**src/rtl/conv1x1_pointwise_acc.sv**
```systemverilog
// conv1x1_pointwise_acc
//   Pointwise (1x1, stride 1) convolution core. Each output pixel is built
//   from C_IN channel beats: the signed data*weight products are summed, and
//   the bias is added on the last beat. The sum is then rounded half-up to
//   the output Q format, optionally clamped at zero (ReLU) and saturated to
//   DATA_W bits.
//
// Ports
//   clk        rising-edge clock
//   rst        asynchronous active-low reset
//   clear      synchronous abort: drops the partial sum and any held result
//   in_valid   upstream beat valid
//   in_ready   core can take a beat (combinational from out_ready in OUT)
//   in_data    activation for the current channel (signed QDATA_W.FRAC_W)
//   in_weight  weight for the current channel (signed)
//   bias_in    bias, sampled only on the last channel beat (signed)
//   out_valid  result valid
//   out_ready  downstream accepts the result
//   out_data   result pixel (signed)
//   acc_busy   a partial sum is in progress (channel count != 0)
module conv1x1_pointwise_acc #(
  parameter int DATA_W  = 16,
  parameter int FRAC_W  = 8,
  parameter int C_IN    = 4,
  parameter int ACC_W   = 40,
  parameter int RELU_EN = 1
) (
  input  logic              clk,
  input  logic              rst,
  input  logic              clear,
  input  logic              in_valid,
  output logic              in_ready,
  input  logic [DATA_W-1:0] in_data,
  input  logic [DATA_W-1:0] in_weight,
  input  logic [DATA_W-1:0] bias_in,
  output logic              out_valid,
  input  logic              out_ready,
  output logic [DATA_W-1:0] out_data,
  output logic              acc_busy
);

  // Keep the counter at least one bit wide so C_IN=1 still elaborates.
  localparam int CNT_W = (C_IN > 1) ? $clog2(C_IN) : 1;
  localparam logic [CNT_W-1:0] LAST_CNT = CNT_W'(C_IN - 1);

  // Half an output LSB; zero when there are no fractional bits.
  localparam logic signed [ACC_W-1:0] RND = ACC_W'((2 ** FRAC_W) >> 1);

  localparam logic signed [ACC_W-1:0] SAT_MAX =
    {{(ACC_W-DATA_W+1){1'b0}}, {(DATA_W-1){1'b1}}};
  localparam logic signed [ACC_W-1:0] SAT_MIN =
    {{(ACC_W-DATA_W+1){1'b1}}, {(DATA_W-1){1'b0}}};

  typedef enum logic {ST_ACC, ST_OUT} state_t;

  state_t                    state_q, state_d;
  logic [CNT_W-1:0]          count_q, count_d;
  logic signed [ACC_W-1:0]   acc_q, acc_d;
  logic [DATA_W-1:0]         out_data_q, out_data_d;
  logic                      out_valid_q, out_valid_d;

  logic                      beat;
  logic                      last_beat;
  logic signed [2*DATA_W-1:0] product;
  logic signed [ACC_W-1:0]   product_ext;
  logic signed [ACC_W-1:0]   bias_ext;
  logic signed [ACC_W-1:0]   acc_sum;
  logic signed [ACC_W-1:0]   final_sum;
  logic signed [ACC_W-1:0]   shifted;
  logic signed [ACC_W-1:0]   relu_val;
  logic [DATA_W-1:0]         sat_val;

  // In OUT a beat may be taken in the same cycle the held result leaves,
  // which is what allows back-to-back pixels without a bubble.
  assign in_ready  = (state_q == ST_ACC) || out_ready;
  assign beat      = in_valid && in_ready;
  assign last_beat = (count_q == LAST_CNT);

  assign out_valid = out_valid_q;
  assign out_data  = out_data_q;
  assign acc_busy  = (count_q != '0);

  // Datapath: product, running sum, bias alignment, rounding, ReLU, saturation.
  always_comb begin
    product     = $signed(in_data) * $signed(in_weight);
    product_ext = ACC_W'(product);
    // Bias shares the output Q format, so it is shifted up to the product's
    // 2*FRAC_W fractional position before being added.
    bias_ext    = ACC_W'($signed(bias_in)) <<< FRAC_W;
    acc_sum     = acc_q + product_ext;
    final_sum   = acc_sum + bias_ext + RND;
    shifted     = final_sum >>> FRAC_W;
    relu_val    = ((RELU_EN != 0) && (shifted < 0)) ? '0 : shifted;
    if (relu_val > SAT_MAX) begin
      sat_val = SAT_MAX[DATA_W-1:0];
    end else if (relu_val < SAT_MIN) begin
      sat_val = SAT_MIN[DATA_W-1:0];
    end else begin
      sat_val = relu_val[DATA_W-1:0];
    end
  end

  // Next-state logic.
  always_comb begin
    state_d     = state_q;
    count_d     = count_q;
    acc_d       = acc_q;
    out_data_d  = out_data_q;
    out_valid_d = out_valid_q;

    if (clear) begin
      state_d     = ST_ACC;
      count_d     = '0;
      acc_d       = '0;
      out_valid_d = 1'b0;
    end else begin
      // Held result handed off; may be overridden below by a new result.
      if ((state_q == ST_OUT) && out_ready) begin
        state_d     = ST_ACC;
        out_valid_d = 1'b0;
      end
      if (beat) begin
        if (last_beat) begin
          out_data_d  = sat_val;
          out_valid_d = 1'b1;
          state_d     = ST_OUT;
          acc_d       = '0;
          count_d     = '0;
        end else begin
          acc_d   = acc_sum;
          count_d = count_q + CNT_W'(1);
        end
      end
    end
  end

  always_ff @(posedge clk or negedge rst) begin
    if (!rst) begin
      state_q     <= ST_ACC;
      count_q     <= '0;
      acc_q       <= '0;
      out_data_q  <= '0;
      out_valid_q <= 1'b0;
    end else begin
      state_q     <= state_d;
      count_q     <= count_d;
      acc_q       <= acc_d;
      out_data_q  <= out_data_d;
      out_valid_q <= out_valid_d;
    end
  end

endmodule

```
**config.mk**
```make
export PLATFORM = ihp-sg13g2
export DESIGN_NAME = conv1x1_pointwise_acc
export DESIGN_NICKNAME = d
export VERILOG_FILES = /design/src/rtl/conv1x1_pointwise_acc.sv
export SDC_FILE = /design/constraint.sdc
export NUM_CORES = 1
export LEC_CHECK = 0
export BUFFER_PORTS_ARGS = -buffer_cell sg13g2_buf_2
export CAP_MARGIN = 20
export CORE_ASPECT_RATIO = 1.25
export CORE_MARGIN = 35
export CORE_UTILIZATION = 35
export CTS_CLUSTER_DIAMETER = 80
export DETAILED_ROUTE_END_ITERATION = 7
export PLACE_DENSITY_LB_ADDON = 0.3
export SLEW_MARGIN = 20
export SYNTH_ARGS = -nofsm -noshare
export SYNTH_HDL_FRONTEND = slang
export SYNTH_SLANG_ARGS = --single-unit
export TNS_END_PERCENT = 30
```
**constraint.sdc**
```tcl
create_clock -name clk -period 7 [get_ports clk]
set_clock_uncertainty 0.1 [all_clocks]
set_input_delay 1.4 -clock clk [delete_from_list [all_inputs] [get_ports clk]]
set_output_delay 1.4 -clock clk [all_outputs]
set_load 0.005 [all_outputs]
```
* Yosys cells after proc, flatten, opt, wreduce, memory -nomap -nowiden
Index checks and enable logic that the tools add are counted.
Widths: inputs -> output; s select.
** Storage, ports and cells
- Register bits after elaboration :: 60
- Bits in latches :: 0
- Bits in writable memories :: 0
- Memory bits (read-only) :: 0
- Input bits :: 53
- Output and inout port bits :: 19
- Logic and storage cells :: 39
- Memories :: 0
** Operators by class
- Add/subtract/negate cells :: 4
- Multiply operators :: 1
- Divide/modulo/power cells :: 0
- $lt $le $gt $ge :: 3
- Equal/unequal tests :: 1
- Shift-type cells :: 0
- Muxes and demuxes :: 17
- Bitwise gates (word level) :: 2
- Reductions and logical operators :: 6
** Operators with widths (number)
- $mux 40 :: 4
- $add 40x24->40 :: 1
- $add 40x32->40 :: 1
- $add 40x9->40 const B :: 1
- $gt 40x16->1 const B :: 1
- $lt 40x16->1 const B :: 1
- $lt 32x1->1 const B :: 1
- $mul 16x16->32 :: 1
- $mux 16 :: 2
- $mux 1 :: 8
- $mux 2 :: 3
- $reduce_bool 2->1 :: 2
- $reduce_and 3->1 :: 1
- $add 2x1->2 const B :: 1
- $eq 2x2->1 const B :: 1
- $logic_and 1x1->1 :: 2
- $not 1->1 :: 2
- $logic_or 1x1->1 :: 1

* Depth between registers and ports, before layout
Gate-level depths: netlist of the first run.
- Depth in word-level cells :: 9
- Mapped depth :: 47

* Least setup slack after synthesis of the first run
OpenSTA, ideal clock, no wires.
- Kind :: input -> register
- Start :: input in_weight[4]
- End :: register out_data_q[6] (netlist: out_data[6])
- Arrival :: 6.248 ns
- Data required time :: 6.781 ns
- Path slack :: 0.533 ns
- Stages on the path :: 43
- Cell sequence :: buf_8 > buf_8 > nand2_1 > xor2_1 > xnor2_1 > buf_2 > xor2_1 > mux2_1 > a221oi_1 > buf_1 > xnor2_1 > xnor2_1 > xor2_1 > nand2_1 > and3_2 > a221oi_1 > a22oi_1 > buf_2 > [... 7 more ...] > a221oi_1 > or3_2 > a21oi_2 > o21ai_1 > nand3_1 > nand3_1 > a21o_1 > buf_8 > nor4_2 > xnor2_1 > a221oi_1 > nand3_1 > nor4_2 > and3_2 > buf_8 > buf_16 > a21oi_2 > a21o_1
** On the way
- Word-level cells in the longest chain between the ends :: 9
** RTL lines
- start, declared :: RTL line 34 : input logic [DATA_W-1:0] in_weight,
- $mul 16x16->32 * :: RTL line 85 : product = $signed(in_data) * $signed(in_weight);
- $add 40x32->40 * :: RTL line 90 : acc_sum = acc_q + product_ext;
- $add 40x24->40 * :: RTL line 91 : final_sum = acc_sum + bias_ext + RND;
- $add 40x9->40 * :: RTL line 91
- $lt 32x1->1 :: RTL line 93 : relu_val = ((RELU_EN != 0) && (shifted < 0)) ? '0 : shifted;
- $mux 40 * :: RTL line 93
- $lt 40x16->1 :: RTL line 96 : end else if (relu_val < SAT_MIN) begin
- $mux 16 :: RTL line 96
- $mux 16 * :: RTL line 94 : if (relu_val > SAT_MAX) begin
- end signal, assigned :: RTL line 148 : out_data_q <= out_data_d;
- end, declared :: RTL line 59 : logic [DATA_W-1:0] out_data_q, out_data_d;
Every way passes the cells marked *; elsewhere a longest branch is shown, timed or not.
A chain may end at the register's enable or synchronous reset.

* Worst setup path in the final report of the first run
- Start :: input in_data[10]
- End :: register out_data_q[0] (netlist: out_data[0])
** On the way
- Word-level cells in the longest chain between the ends :: 9
** RTL lines
- start, declared :: RTL line 33 : input logic [DATA_W-1:0] in_data,
- $mul 16x16->32 * :: RTL line 85
- $add 40x32->40 * :: RTL line 90
- $add 40x24->40 * :: RTL line 91
- $add 40x9->40 * :: RTL line 91
- $lt 32x1->1 :: RTL line 93
- $mux 40 * :: RTL line 93
- $lt 40x16->1 :: RTL line 96
- $mux 16 :: RTL line 96
- $mux 16 * :: RTL line 94
Marked as above.

==> results of run 1 <==
## worst min-delay path, stage by stage (launching register included)
cell	delay, ps
dfrbpq_1	170
nand2_1	40
o21ai_1	50
## per-stage QoR
stage	hold WS (ps)	TNS (ps)	worst slack, ps	util
6_report	204.2	0	347.0	0.3862
5_1_grt	216.6	-1258	-102.1	0.3862
4_1_cts	207.7	0	136.9	0.3647
3_5_place_dp	201.1	-594.2	-73.02	0.3582
3_3_place_gp	198.4	-31.04	-10.50	0.3582
2_1_floorplan	180.9	0	532.6	-
## layout make-up
| type | instances | share of cell area |
|---|---|---|
| Clock inverter | 5 | 0.0005731 |
| Timing Repair Buffer | 932 | 0.1738 |
| Sequential cell | 59 | 0.06086 |
| Multi-Input combinational cell | 3281 | 0.7306 |
| Clock buffer | 17 | 0.01624 |
| Inverter | 154 | 0.01773 |
| Tie cell | 1 | 0.0001528 |
## registers in the layout (all words and copies together), names as in the netlist
signal and count:
count_q 2, out_valid 1, state_q 1, out_data 15
acc_q 40
## layout by cell type, fill, tap and decap left out, drive strengths merged
master and n:
and4 17, nor2b 74, tielo 1, a221oi 50
or4 8, or2 68, or3 22, nand3b 28
xnor2 516, dfrbpq 59, nor2 280, nor3 84
nand2b 94, and2 84, a21oi 289, mux2 33
inv 159, xor2 168, buf 949, nand2 488
nor4 45, nand3 121, a21o 116, nand4 79
o21ai 440, a22oi 144, and3 33
## logic make-up after synthesis
logic type             count (synthesis)  synth area share
AO/OA/AOI/OAI                       1039            0.2398
XOR/XNOR                             684            0.2271
buffers and inverters                659            0.1492
flip-flops                            59           0.06612
multiplexers                          33           0.01370
other                                  1         0.0001660
AND/OR/NAND/NOR                     1525            0.3039
## routing by layer
metal	vias up	wire [um]
Metal1	14269	-
Metal5	-	29
Metal4	6	5703
Metal2	12357	60200
Metal3	762	36850
## worst max-delay path by stage
stage	start	to	slack, ps
final	in_data[10]	out_data[0]$_DFFE_PN0P_	350
after global routing	in_data[6]	out_data[6]$_DFFE_PN0P_	-100
after CTS	in_weight[10]	out_data[10]$_DFFE_PN0P_	140
after detailed placement	in_weight[9]	out_data[10]$_DFFE_PN0P_	-70
after global placement	in_weight[9]	out_data[10]$_DFFE_PN0P_	-10
after floorplan	in_weight[4]	out_data[6]$_DFFE_PN0P_	530
## repair_timing
action,in CTS,in global routing
resized for setup,0,220
setup buffers,0,178
setup endpoints to repair,0,16
==> results.toml, run 1 <==
[clocking]
ctsRootBufferMaster = "buf_16"
clock_sinks = 59
clock_latency_ps = 220
path_clk_slew_ps = 20
h-tree-depth = 4
cts_hold_buf = 0
cts_tree = "done"
cts_buffer_depth = 2
numCtsBuffers = 17

[global_route]
grt.busiest_layer = "Metal2"
grt_pass1_vias = 25002
grtUsagemetal3 = 0.09367
antenna_found_initial = 0
grt.total_usage = 0.07052
use_metal4 = 0.003072
use_metal2 = 0.1955
grt-ovfl-total = 0
grt_pass1_wl_um = 157600
grt_max_degree = 17

[yosys]
ys_seq_elements = 59
syn_nets = 4053
synth_cell_types = 40
synthTopCellsByCount = "xnor2_1, nand2_1, o21ai_1"
synth_most_common_cell = "xnor2_1"
synthCells = 4000
ys_top_cells_by_area = "xnor2_1, o21ai_1, nand2_1"
yosysSeqAreaShare = 0.06612
synth_area_sq_um = 43720
synth_top_area_frac = 0.1713
synth_area_leader_cell = "xnor2_1"
synth_top_flop_cell = "dfrbpq_1"
syn_area_per_cell_sq_um = 10.93
yosysWarnings = 1

[setup_path]
worstPathRequired_ps = 7000
reg2regPathDepth = 38
cp.arrival_ps = 6650
r2r_end = "out_data[0]$_DFFE_PN0P_"
end_kind = "flip-flop"
slowest_delay_ps = 220
startpoint_type = "input pin"
r2r_setup_slack_ps = 1580
cp.depth = 41
slowest_stage = "a221oi_1"
path_delay_family = "simple AND/OR/NAND/NOR gates"
r2r_start = "acc_q[6]$_DFFE_PN0P_"
critical_path_buf_inv_count = 8
critPathKind = "input pin to flip-flop"
critPathMaxFanout = 8

[cells_and_area]
layout-drive-gt1-share = 0.08811
antenna_cells = 0
nNetsFinal = 4499
multi_input_area_sq_um = 34700
fill_cells = 8351
finalInstanceArea_sq_um = 47490
syn_to_final_growth_pct = 8.623
ff_latch_area_sq_um = 2890
final_cell_count_no_fill = 4449

[routing]
dr.pass1.iters = 5
drc = 0
wirelength_um = 102800
ant_nets = 0
drtIter0Drc = 1697
vias_per_cell = 6.157
wire_per_inst_um = 23.10
vias = 27394

[floorplan]
io_pins = 72
start_util = 0.3555
core_sq_um = 123000
rows = 103
die-area_sq_um = 179600
nWellTaps = 0
die_width_um = 386.1
die_y_um = 465.2

[placed_design]
dpl.hpwl_um = 86090
placed_area_sq_um = 44050
place_congestion = 0.4747
io_buffers = 70
dp.cells = 4252

[sta]
drv_fanout = 1
min_period_ps = 6653
finalSetupViolations = 0
fmax_mhz = 150.3
relSlewSlack = 0.8243
tightest_slew_ps = 440.5
slew_viol_final = 0
hold_viol_final = 0
finalCritPeriodShare = 0.9504

[min_path]
hold_end = "out_valid$_DFF_PN0_"
hold_path_depth = 2
hold_class = "flip-flop to flip-flop"
hp-start = "out_valid$_DFF_PN0_"

[outcome]
outcome = "finished, violations left"
failed_checks = "fanout limit"

[run]
maxCapViolations = 0
Power of run 1 is not shown: default switching activity piles up to over one toggle a cycle in this logic, so the estimate is an artifact.
==> run 2: changes to the inputs <==
ABC_AREA = 1   (was not set)
==> results.toml, run 2 <==
[cells_and_area]
multi_input_area_sq_um = 26110
fill_cells = 6392
nNetsFinal = 3317
layout_commonest_cell = "nand2_1"
antenna_cells = 0
layout_common_cells = "nand2_1, xnor2_1, inv_1"
ff_latch_area_sq_um = 2890
syn_to_final_growth_pct = 4.989
largest_reg_flops = 40
layout-drive-gt1-share = 0.1028
regMostFlops = "acc_q"

[yosys]
synth_top_flop_cell = "dfrbpq_1"
syn_nets = 3125
yosysSeqAreaShare = 0.08830
ys_seq_elements = 59
synth_most_common_cell = "nand2_1"
synth_top_area_frac = 0.1867
synth_cell_types = 32
ys_top_cells_by_area = "xnor2_1, nand2_1, xor2_1"
yosysWarnings = 1
synthCells = 3072
synth_area_leader_cell = "xnor2_1"
synth_area_sq_um = 32730
synthTopCellsByCount = "nand2_1, xnor2_1, inv_1"
syn_area_per_cell_sq_um = 10.66

[floorplan]
rows = 89
nWellTaps = 0
die-area_sq_um = 141500
io_pins = 72
core_sq_um = 91880
die_width_um = 343.5
start_util = 0.3563
die_y_um = 411.9

[sta]
tightest_slew_ps = 412.1
setup_slack_ps = 489.8
hold_viol_final = 0
drv_fanout = 1
slew_viol_final = 0
fmax_mhz = 153.6
finalCritPeriodShare = 0.9300
finalSetupViolations = 0
relSlewSlack = 0.8357
final.setup.tns_ps = 0
min_period_ps = 6510

[clocking]
cts_tree = "done"
ctsRootBufferMaster = "buf_16"
clock_latency_ps = 210
numCtsBuffers = 17
h-tree-depth = 4
clock_sinks = 59
cts_buffer_depth = 2
path_clk_slew_ps = 20

[setup_path]
cp.depth = 50
critPathKind = "input pin to flip-flop"
startpoint_type = "input pin"
crit_path_start = "in_data[1]"
end_kind = "flip-flop"
r2r_start = "acc_q[2]$_DFFE_PN0P_"
slowest_delay_ps = 240
critical_path_buf_inv_count = 4
worstPathRequired_ps = 6990
critPathMaxFanout = 8
cp.arrival_ps = 6500
r2r_setup_slack_ps = 1750
reg2regPathDepth = 56
path_delay_family = "simple AND/OR/NAND/NOR gates"
slowest_stage = "xnor2_1"
cpMostUsedCell = "nand2_2"

[global_route]
antenna_found_initial = 0
grt_pass1_wl_um = 103800
grt-ovfl-total = 0
grt_pass1_vias = 17264
grt_max_degree = 17
grt.total_usage = 0.05954

[placed_design]
io_buffers = 70
place_congestion = 0.4948
detailedPlace.worstSlack_ps = 7.660
dpl.hpwl_um = 58380

[routing]
ant_nets = 0
wirelength_um = 66340
dr.pass1.iters = 5
drtIter0Drc = 590
drc = 0
vias_per_cell = 5.337
vias = 17435
wire_per_inst_um = 20.31

[min_path]
hold_class = "flip-flop to flip-flop"
hp-start = "out_data[4]$_DFFE_PN0P_"
hold_path_depth = 2

[run]
maxCapViolations = 0

[outcome]
outcome = "finished, violations left"
failed_checks = "fanout limit"
-- run 2: cell count changes in the layout (fill, tap and decap cells not counted), moves of 51 or more --
cell,change
a21oi_1,-68
a22oi_1,-125
buf_1,-500
buf_2,-80
inv_1,+176
nand2_1,+113
nand2_2,+133
nand4_1,-59
nor2b_1,+51
nor3_1,-57
o21ai_1,-322
or2_1,-64
xnor2_1,-95
xor2_1,+96
-- run 2: cell families after synthesis --
family | share of synthesized area
AOI/OAI and AO/OA | 0.1172
xor gates and xnor gates | 0.3038
buffers and inverters | 0.1175
DFF | 0.08830
other | 0.0002217
and+or+nand+nor | 0.3730
-- run 2: final timing paths --
path,endpoint
worst min register to register,out_data[4]$_DFFE_PN0P_
worst min-delay path,out_data[4]$_DFFE_PN0P_
worst max-delay path,out_data[14]$_DFFE_PN0P_
worst max register to register,out_data[14]$_DFFE_PN0P_
min in group asynchronous,state_q$_DFF_PN0_
max in group asynchronous,acc_q[20]$_DFFE_PN0P_
-- run 2: metrics by stage --
step                utilization  hold slack, ps  cells  instance area (sq um)
finish                   0.3740           187.7   3267                  34370
global placement         0.3543           182.5   3159                  32560
CTS                      0.3630           193.9   3181                  33350
floorplan                     -           169.7   3072                  32730
global route             0.3740           203.1   3267                  34370
detailed placement       0.3543           185.7   3159                  32560
-- run 2: what timing repair did --
item                                    4_1_cts  5_1_grt
gates resized for setup                       0       80
setup buffers                                 0       86
endpoints found under the setup margin        0       15
hold buffers                                  0        0
-- run 2: worst reg2reg max path, delay by kind of cell (launching register included) --
family                 cells  stage delay [ps]
AND/OR/NAND/NOR           49             3660
AO/OA/AOI/OAI              4              650
buffers and inverters      2              280
XOR/XNOR                   1              240
flip-flops                 1              210
-- run 2: cell type report --
class	count	share of cell area
flip-flops and latches	59	0.08410
clock inverters	5	0.0007919
inverters	343	0.05544
multi-input cells	2545	0.7598
clock buffers	17	0.02244
repair buffers	297	0.07719
tie cells	1	0.0002112
-- run 2: routing by layer --
| layer | up-vias | routed length [um] | global-route usage |
|---|---|---|---|
| Metal3 | 181 | 29510 | 0.1011 |
| Metal2 | 7362 | 35540 | 0.1394 |
| Metal5 | - | 24 | 0 |
| Metal1 | 9888 | - | - |
| Metal4 | 4 | 1264 | 0.0008795 |
Power of run 2 is left out for the same reason.
